$ cat config.mk
export PLATFORM = asap7
export DESIGN_NAME = skid_reg
export DESIGN_NICKNAME = d
export VERILOG_FILES = /design/src/rtl/skid_reg.sv
export SDC_FILE = /design/constraint.sdc
export NUM_CORES = 1
export LEC_CHECK = 0
export ABC_AREA = 1
export BUFFER_PORTS_ARGS = -buffer_cell BUFx4_ASAP7_75t_R
export CELL_PAD_IN_SITES_DETAIL_PLACEMENT = 0
export CELL_PAD_IN_SITES_GLOBAL_PLACEMENT = 2
export CORE_MARGIN = 1.2
export CORE_UTILIZATION = 42
export CORNER = WC
export CTS_BUF_LIST = BUFx4_ASAP7_75t_R BUFx8_ASAP7_75t_R
export DETAILED_ROUTE_END_ITERATION = 16
export GPL_TIMING_DRIVEN = 0
export PLACE_DENSITY_LB_ADDON = 0.2
export SYNTH_ARGS = -nofsm -noshare
export SYNTH_HDL_FRONTEND = slang
export SYNTH_SLANG_ARGS = --single-unit
$ cat constraint.sdc
# times in ps, capacitances in fF
create_clock -name clk -period 1160 [get_ports clk]
set_input_delay 232 -clock clk [delete_from_list [all_inputs] [get_ports clk]]
set_output_delay 232 -clock clk [all_outputs]
set_load 1 [all_outputs]
$ cat src/rtl/skid_reg.sv
// Two-entry valid/ready skid buffer. Every output is decoded from registers,
// so no combinational path runs from in_* to out_* or from out_ready to in_ready.
module skid_reg #(
  parameter int n = 32
) (
  input  logic         clk,
  input  logic         rst_n,
  input  logic         flush,
  input  logic         in_valid,
  input  logic [n-1:0] in_data,
  output logic         in_ready,
  output logic         out_valid,
  output logic [n-1:0] out_data,
  input  logic         out_ready,
  output logic [1:0]   occupancy
);

  typedef enum logic [1:0] {
    EMPTY = 2'd0,
    ONE   = 2'd1,
    FULL  = 2'd2
  } state_t;

  state_t       state, state_nxt;
  logic [n-1:0] main_q, skid_q;
  logic         live_q;  // low from reset assertion until the first edge after release
  logic         in_fire, out_fire;
  logic         load_main_in, load_main_skid, load_skid;

  assign in_fire  = in_valid & in_ready;
  assign out_fire = out_valid & out_ready;

  // NOTE: every signal written here gets a default first, so no path leaves it unassigned and no latch is inferred.
  always_comb begin
    state_nxt      = state;
    load_main_in   = 1'b0;
    load_main_skid = 1'b0;
    load_skid      = 1'b0;
    if (flush) begin
      state_nxt = EMPTY;
    end else begin
      unique case (state)
        EMPTY: begin
          if (in_fire) begin
            load_main_in = 1'b1;
            state_nxt    = ONE;
          end
        end
        ONE: begin
          if (in_fire && out_fire) begin
            load_main_in = 1'b1;
          end else if (in_fire) begin
            load_skid = 1'b1;
            state_nxt = FULL;
          end else if (out_fire) begin
            state_nxt = EMPTY;
          end
        end
        FULL: begin
          if (out_fire) begin
            load_main_skid = 1'b1;
            state_nxt      = ONE;
          end
        end
        default: state_nxt = EMPTY;
      endcase
    end
  end

  // NOTE: the data registers are reset too, because out_data must read 0 while rst_n is low.
  // NOTE: sequential state uses non-blocking assignments so all flops update from pre-edge values.
  always_ff @(posedge clk or negedge rst_n) begin
    if (!rst_n) begin
      state  <= EMPTY;
      main_q <= '0;
      skid_q <= '0;
      live_q <= 1'b0;
    end else begin
      state  <= state_nxt;
      live_q <= 1'b1;
      if (load_main_in)        main_q <= in_data;
      else if (load_main_skid) main_q <= skid_q;
      if (load_skid)           skid_q <= in_data;
    end
  end

  assign out_valid = (state != EMPTY);
  assign in_ready  = live_q && (state != FULL);
  assign out_data  = main_q;

  always_comb begin
    occupancy = 2'd0;
    unique case (state)
      ONE:     occupancy = 2'd1;
      FULL:    occupancy = 2'd2;
      default: occupancy = 2'd0;
    endcase
  end

endmodule

==> impl_metrics.csv, run 1 <==
group,metric,value,unit
status,run_status,"finished clean",
setup_path,path_cells,"INVx3 -> AOI21x1 -> BUFx4",
drt,detail_route.iter0.violations,56,
synthesis,yosysMostFrequentCell,"INVx1",
clock_network,numCtsBuffers,9,
sta,maxSlewHeadroom,0.208,
global_route,grt_pass1_vias,3649,
place,port_buffers,72,
run,cap_viol_max_count,0,
die,die_area,198,um^2
sta,finalHoldViolCount,0,
synthesis,synth_commonest_cells,"INVx1, DFFASRHQNx1, OAI21x1",
place,place_congestion,0.519,
drt,drt-vias-per-instance,5.64,
sta,fin_skew,5.56,ps
clock_network,cts_root_buf,"BUFx4",
setup_path,critPathCaptureType,"primary output",
sta,finalWorstSetupSlack,597,ps
synthesis,ys_types,22,
place,dpl.hpwl,789,um
global_route,grt_max_degree,68,
place,placed_area,69.9,um^2
synthesis,ys_ff_latch,67,
synthesis,synth_top_area_frac,0.445,
global_route,grt_usage,0.0731,
setup_path,crit_required,928,ps
power,ir_worst_vdd,0.970,mV
sta,fmax,1780,MHz
drt,firstDrtPassIters,3,
die,rows,42,
synthesis,async_reset_ff_frac,1.00,
sta,fin_hold_ws,102,ps
setup_path,critPathLaunchType,"flip-flop",
synthesis,synth_area_leaders,"DFFASRHQNx1, OAI21x1, NAND3x1",
die,die_h,14.1,um
drt,vias,3692,
setup_path,path_max_fanout,5,
clock_network,cts.reportedPaths.clkPinSlew,32,ps
synthesis,syn-instance-count,416,
die,num_io_pins,73,
drt,routedWlPerCell,1.68,um
drt,ant_nets,0,
synthesis,synth_seq_area_share,0.445,
clock_network,postCtsSetupRepairBufs,0,
final_layout,nets,603,
sta,tns,0,ps
clock_network,cts_tree,"built",
power,cellLeakagePower,655,nW
clock_network,clk_latency,91,ps
final_layout,drive_gt1_frac,0.212,
sta,grt_setup_unrepaired,"false",
die,die_w,14.1,um
setup_path,startpoint,"state[1]",
power,pwr_density_cell,2760,nW/um^2
clock_network,htree_levels,3,
setup_path,cp_slowest_stage_delay,129,ps
setup_path,path_class,"reg2out",
setup_path,crit_buf_inv,2,
place,detailedPlace.worstSlack,575,ps
synthesis,ys.flop_type,"DFFASRHQNx1",
sta,drv_slew,0,
drt,drc,0,
min_path,hp-class,"reg2reg",
synthesis,synth_top_area_cell,"DFFASRHQNx1",
die,start_util,0.434,
setup_path,reg2reg_from,"state[1]",
global_route,grt-ovfl-total,0,
final_layout,syn2layout_area_growth,25.2,%
min_path,holdCritStartpoint,"skid_q[15]",
setup_path,slowest_stage,"DFFASRHQNx1",
synthesis,syn_area,57.1,um^2
setup_path,crit_arrival,331,ps
final_layout,diodes,0,
synthesis,synth_compound_area_frac,0.209,
synthesis,synth.avg_cell_area,0.137,um^2
drt,drt-total-wl,1100,um
clock_network,cts_sinks,67,
clock_network,cts_resized,0,
sta,setup_viol,0,
final_layout,fin_area,71.6,um^2
power,power.total,197,uW
global_route,grt_pass1_wl,1810,um
synthesis,synthAdderAreaFrac,0,
synthesis,yosys_warnings,1,
synthesis,synth-simple-area-share,0.227,
clock_network,clk_path_buf_depth,2,
clock_network,cts.hold.buffers_added,0,
sta,layout_min_cycle_time,563,ps
synthesis,synth_xor_area_frac,0,
setup_path,cpLargestDelayFamily,"flip-flops",
sta,worstMarginPinSlew,253,ps
sta,fin_crit_sh,0.485,
die,core_area,132,um^2
synthesis,synth_comb_area_leader,"simple AND/OR/NAND/NOR gates",
through the flow:
step           cells   util
2_1_floorplan    483      -
3_3_place_gp     639  0.531
3_5_place_dp     639  0.531
4_1_cts          655  0.544
5_1_grt          655  0.544
6_report         655  0.544
worst reg2reg max path: cells and delay by family, from the launching register on:
family	cells	stage delay, ps
flip-flops	1	129
buffers and inverters	2	126
AO/OA/AOI/OAI	3	108
AND/OR/NAND/NOR	1	78
registers in the layout (all words and copies together) (netlist names):
register,count
skid_q,32
live_q,1
out_data,32
state,2
layout make-up:
class | count | area (um^2)
Fill cell | 771 | 60.1
Sequential cell | 67 | 25.4
Multi-Input combinational cell | 218 | 24.9
Timing Repair Buffer | 72 | 7.35
Inverter | 106 | 4.71
Tie cell | 68 | 2.97
Tap cell | 84 | 2.45
Buffer | 24 | 2.10
Clock buffer | 14 | 1.57
Clock inverter | 2 | 0.117
final timing paths:
check / endpoint / slack, ps / cells after the start
max in group asynchronous: skid_q[31] / 903 / 1
hold / removal: skid_q[15] / 102 / 3
hold reg to reg: skid_q[15] / 102 / 3
setup reg to reg: skid_q[24] / 692 / 6
setup / recovery: in_ready / 597 / 3
min in group asynchronous: skid_q[14] / 193 / 1
cells in the final DEF (no fill, tap or decap), types with 2 or more instances in the layout:
cell / instances
INVx1: 103
TIEHIx1: 68
AOI21x1: 33
BUFx4f: 2
NAND3x1: 34
INVx2: 3
OAI21x1: 67
BUFx2: 16
BUFx3: 3
NAND2x1: 39
BUFx8: 2
DFFASRHQNx1: 67
BUFx4: 84
BUFx6f: 3
NOR2x1: 37
INVx3: 2
layer usage:
layer	routed length, um	track usage	up-vias
M5	54	0.0337	0
M1	-	-	1490
M6	0	0	0
M3	510	0.135	146
M2	472	0.169	2004
M4	65	0.0228	52
M7	0	0	-
logic make-up after synthesis:
group,after synthesis
AOI/OAI and AO/OA,102
buffers and inverters,130
DFF,67
other,1
and+or+nand+nor,116
power breakdown:
part	switching, mW	leakage, nW	internal, mW
clock	0.0184	27.8	0.0193
combinational	0.0402	477	0.0342
sequential	0.0101	150	0.0746
Note: power is estimated with default switching activity, not from simulation.
==> run 2: changes to the inputs <==
- CORE_UTILIZATION: 42 -> 39
- clock period: 1160 -> 560 ps (I/O delays scaled with it)
==> run 2 against run 1 <==
First-iteration DRC count fell by 8.9%; sequential cell count unchanged; count of clock-buffer cells in the layout grew 1; sequential power grew 110%; final cell count increased by 0.61%; clock skew hardly changed; utilization shrank 4.1 points; power is 110% higher; via count is 4.0% higher; critical path type is now reg2reg.
==> impl_metrics.csv, run 2 (synthesis gave the netlist of run 1 again) <==
group,metric,value,unit
setup_path,critPathLaunchType,"flip-flop",
global_route,grt_pass1_vias,3720,
clock_network,numCtsBuffers,9,
sta,fin_skew,5.59,ps
setup_path,crit_required,621,ps
setup_path,cpLargestDelayFamily,"flip-flops",
sta,setup_viol,0,
sta,fin_hold_ws,57.5,ps
drt,vias,3839,
global_route,grt_pass1_wl,1820,um
final_layout,mostFrequentLayoutCell,"INVx1",
drt,drc,0,
global_route,grt-ovfl-total,0,
min_path,hp-class,"in2reg",
sta,fmax,2150,MHz
setup_path,path_max_fanout,10,
clock_network,cts.reportedPaths.clkPinSlew,32,ps
sta,worstMarginPinSlew,255,ps
setup_path,path_cells,"INVx3 -> AOI211x1 -> NAND2x1 -> BUFx2 -> OAI21x1 -> OAI21x1",
final_layout,drive_gt1_frac,0.212,
drt,wl_m3,503,um
final_layout,final_cell_mix,"INVx1, BUFx4, TIEHIx1",
drt,drt-vias-per-instance,5.83,
die,die_w,14.5,um
clock_network,cts_sinks,67,
place,dpl.hpwl,797,um
final_layout,nets,603,
clock_network,cts_resized,0,
die,die_area,210,um^2
clock_network,cts.hold.buffers_added,0,
power,cellLeakagePower,659,nW
drt,firstDrtPassIters,2,
status,run_status,"finished clean",
power,pwr_density_cell,5770,nW/um^2
sta,grt_setup_unrepaired,"false",
sta,tns,0,ps
die,num_io_pins,73,
global_route,grt_max_degree,68,
drt,wl_m2,474,um
place,port_buffers,72,
die,die_h,14.5,um
clock_network,clk_path_buf_depth,2,
drt,ant_nets,0,
sta,finalHoldViolCount,0,
sta,maxSlewHeadroom,0.203,
die,start_util,0.399,
sta,drv_slew,0,
global_route,grt_usage,0.0684,
setup_path,critPathCaptureType,"flip-flop",
die,rows,44,
final_layout,syn2layout_area_growth,25.8,%
setup_path,crit_arrival,525,ps
clock_network,clk_latency,91,ps
clock_network,cts_tree,"built",
setup_path,path_class,"reg2reg",
drt,dr_wl_m4,74,um
setup_path,cp_slowest_stage_delay,130,ps
drt,drt-total-wl,1100,um
final_layout,final_core_util,0.502,
drt,detail_route.iter0.violations,51,
sta,layout_min_cycle_time,464,ps
drt,routedWlPerCell,1.67,um
sta,fin_crit_sh,0.829,
setup_path,slowest_stage,"DFFASRHQNx1",
clock_network,cts_root_buf,"BUFx4",
setup_path,crit_buf_inv,2,
final_layout,diodes,0,
die,core_area,143,um^2
clock_network,htree_levels,3,
power,ir_worst_vdd,1.47,mV
run,cap_viol_max_count,0,
clock_network,postCtsSetupRepairBufs,0,
setup_path,crit_top_cell,"OAI21x1",
place,place_congestion,0.513,
[run 2: cell count changes in the layout (fill, tap and decap cells not counted), sizes merged]
cell,previous run,this run
INV,108,107
BUF,110,111
[run 2: where the power goes]
group,leakage [nW],internal (mW),switching (mW)
clock,32.1,0.0465,0.0377
sequential,150,0.155,0.0210
combinational,477,0.0709,0.0831
[run 2: final cells by class]
type                            count  area, um^2
Fill cell                         815        71.2
Sequential cell                    67        25.4
Multi-Input combinational cell    218        24.9
Timing Repair Buffer               72        7.35
Inverter                          106        4.71
Tie cell                           68        2.97
Tap cell                           88        2.57
Buffer                             24        2.10
Clock buffer                       15        1.82
Clock inverter                      1      0.0583
[run 2: per-layer routing]
layer | share of wire | up-vias | track usage
M5 | 0.045 | 0 | 0.0302
M6 | 0 | 0 | 0
M1 | - | 1490 | -
M2 | 0.43 | 2133 | 0.162
M4 | 0.067 | 54 | 0.0207
M3 | 0.46 | 162 | 0.124
M7 | 0 | - | 0
[run 2: path summary, 6_finish.rpt]
| kind | startpoint | slack [ps] | end | cells past startpoint |
|---|---|---|---|---|
| setup / recovery | state[1] | 96 | skid_q[1] | 6 |
| hold / removal | in_data[30] | 58 | skid_q[30] | 3 |
| setup reg to reg | state[1] | 96 | skid_q[1] | 6 |
| hold reg to reg | skid_q[30] | 101 | skid_q[30] | 3 |
| max in group asynchronous | rst_n | 422 | state[0] | 1 |
| min in group asynchronous | rst_n | 69 | out_data[24] | 1 |
[run 2: worst reg2reg max path, stage by stage (launching register included)]
cell and delay, ps:
DFFASRHQNx1 130, INVx3 40, AOI211x1 61, NAND2x1 75
BUFx2 83, OAI21x1 30, OAI21x1 16
[run 2: per-stage QoR]
step	cells	area, um^2	power, mW	setup WS [ps]
after detailed placement	643	70.0	0.335	96.0
after global placement	643	70.0	0.333	95.4
after CTS	659	71.9	0.420	91.7
final	659	71.9	0.414	95.7
after floorplan	483	60.1	0.288	141
after global routing	659	71.9	0.434	75.6
==> run 3: changes to the inputs <==
- clock period: 560 -> 480 ps (I/O delays scaled with it)
==> run 3 against run 2 <==
Utilization up 0.10 points; die area stayed put; highest routed layer unchanged; design area grew 0.20%; critical path depth is the same; global-route usage unchanged.
==> impl_metrics.csv, run 3 (synthesis gave the netlist of run 1 again) <==
group,metric,value,unit
final_layout,fin_area,72.0,um^2
sta,setup_viol,0,
die,die_area,210,um^2
final_layout,nets,605,
final_layout,drive_gt1_frac,0.215,
run,cap_viol_max_count,0,
clock_network,numCtsBuffers,9,
power,pwr_density_cell,6710,nW/um^2
power,p_switching,165,uW
drt,wl_m3,502,um
drt,drc,0,
sta,layout_min_cycle_time,456,ps
global_route,grt_pass1_vias,3720,
drt,firstDrtPassIters,2,
global_route,grt_pass1_wl,1820,um
final_layout,mostFrequentLayoutCell,"INVx1",
place,place_congestion,0.513,
sta,grt_setup_unrepaired,"false",
die,die_h,14.5,um
clock_network,cts_sinks,67,
min_path,holdCritStartpoint,"in_data[30]",
die,core_area,143,um^2
power,p_comb_frac,0.373,
sta,tns,0,ps
drt,drt-vias-per-instance,5.83,
setup_path,reg2reg_from,"state[1]",
power,pwr-share-seq,0.424,
setup_path,cpLargestDelayFamily,"flip-flops",
sta,maxSlewHeadroom,0.202,
drt,drt-total-wl,1100,um
min_path,hp-class,"in2reg",
power,p_sw_frac,0.342,
sta,worstMarginPinSlew,255,ps
sta,fmax,2190,MHz
setup_path,crit_required,541,ps
setup_path,slowest_stage,"DFFASRHQNx1",
final_layout,syn2layout_area_growth,26.0,%
die,rows,44,
clock_network,cts.reportedPaths.clkPinSlew,32,ps
power,power.total,484,uW
power,p_int,317,uW
setup_path,crit_buf_inv,2,
setup_path,startpoint,"state[1]",
die,die_w,14.5,um
setup_path,path_class,"reg2reg",
setup_path,critPathCaptureType,"flip-flop",
power,cellLeakagePower,662,nW
clock_network,cts.hold.buffers_added,0,
setup_path,path_cells,"INVx3 -> AOI211x1 -> NAND2x1 -> BUFx2 -> OAI21x1 -> OAI21x1",
die,start_util,0.399,
clock_network,clk_latency,91,ps
global_route,grt-ovfl-total,0,
status,run_status,"finished clean",
setup_path,crit_arrival,518,ps
clock_network,htree_levels,3,
final_layout,diodes,0,
sta,finalHoldViolCount,0,
setup_path,cp_slowest_stage_delay,130,ps
sta,fin_hold_ws,41.5,ps
global_route,grt_max_degree,68,
global_route,grt_usage,0.0684,
power,ir_worst_vdd,1.72,mV
sta,drv_slew,0,
sta,fin_crit_sh,0.951,
drt,ant_nets,0,
drt,wl_m2,472,um
setup_path,critPathLaunchType,"flip-flop",
clock_network,clk_path_buf_depth,2,
clock_network,cts_tree,"built",
place,port_buffers,72,
die,num_io_pins,73,
setup_path,crit_top_cell,"OAI21x1",
final_layout,final.fill_count,816,
setup_path,path_max_fanout,10,
drt,vias,3856,
place,placed_area,70.0,um^2
power,pwr-share-clk,0.203,
final_layout,final_cell_mix,"INVx1, BUFx4, TIEHIx1",
clock_network,cts_root_buf,"BUFx4",
drt,dr_wl_m4,76,um
sta,fin_skew,5.47,ps
drt,detail_route.iter0.violations,49,
place,dpl.hpwl,797,um
drt,routedWlPerCell,1.67,um
## run 3: cell types whose count changed in the layout (fill, tap and decap cells not counted)
cell	delta
BUFx2	+2
## run 3: final timing paths
check                                to  slack, ps  cells after the start
setup / recovery              skid_q[4]         24                      6
hold / removal               skid_q[30]         42                      3
setup reg to reg              skid_q[4]         24                      6
hold reg to reg              skid_q[30]        101                      3
max in group asynchronous      state[0]        358                      1
min in group asynchronous  out_data[24]         53                      1
## run 3: layer usage
| metal | up-vias | track usage | share of wire |
|---|---|---|---|
| M6 | 0 | 0 | 0 |
| M3 | 172 | 0.124 | 0.46 |
| M4 | 54 | 0.0207 | 0.069 |
| M7 | - | 0 | 0 |
| M1 | 1494 | - | - |
| M2 | 2136 | 0.162 | 0.43 |
| M5 | 0 | 0.0302 | 0.045 |
## run 3: worst reg2reg max path, delay by kind of cell, from the launching register on
kind | cells | stage delay (ps)
buffers and inverters | 2 | 121
flip-flops | 1 | 130
AND/OR/NAND/NOR | 1 | 70
AO/OA/AOI/OAI | 3 | 107
## run 3: through the flow
stage	worst slack, ps	cells	utilization
finish	23.6	661	0.503
global route	1.25	661	0.503
CTS	11.7	659	0.502
detailed placement	16.0	643	0.489
global placement	15.4	643	0.489
floorplan	61.5	483	-
## run 3: final cells by class
| class | instances | area (um^2) | share of cell area |
|---|---|---|---|
| Buffer | 24 | 2.10 | 0.0292 |
| Tie cell | 68 | 2.97 | 0.0413 |
| Multi-Input combinational cell | 218 | 24.9 | 0.346 |
| Clock buffer | 15 | 1.82 | 0.0253 |
| Timing Repair Buffer | 74 | 7.49 | 0.104 |
| Sequential cell | 67 | 25.4 | 0.353 |
| Inverter | 106 | 4.71 | 0.0654 |
| Tap cell | 88 | 2.57 | 0.0356 |
| Clock inverter | 1 | 0.0583 | 0.000810 |
## run 3: repair_timing
action,CTS,global route
setup endpoints to repair,0,23
setup buffers,0,2
resized for setup,0,0
## run 3: power groups by stage
stage	logic, mW	registers (mW)	clock network, mW
4_1_cts	0.183	0.205	0.101
3_5_place_dp	0.182	0.208	0
6_report	0.180	0.205	0.0983
5_1_grt	0.193	0.208	0.105
2_1_floorplan	0.130	0.206	0
3_3_place_gp	0.180	0.208	0
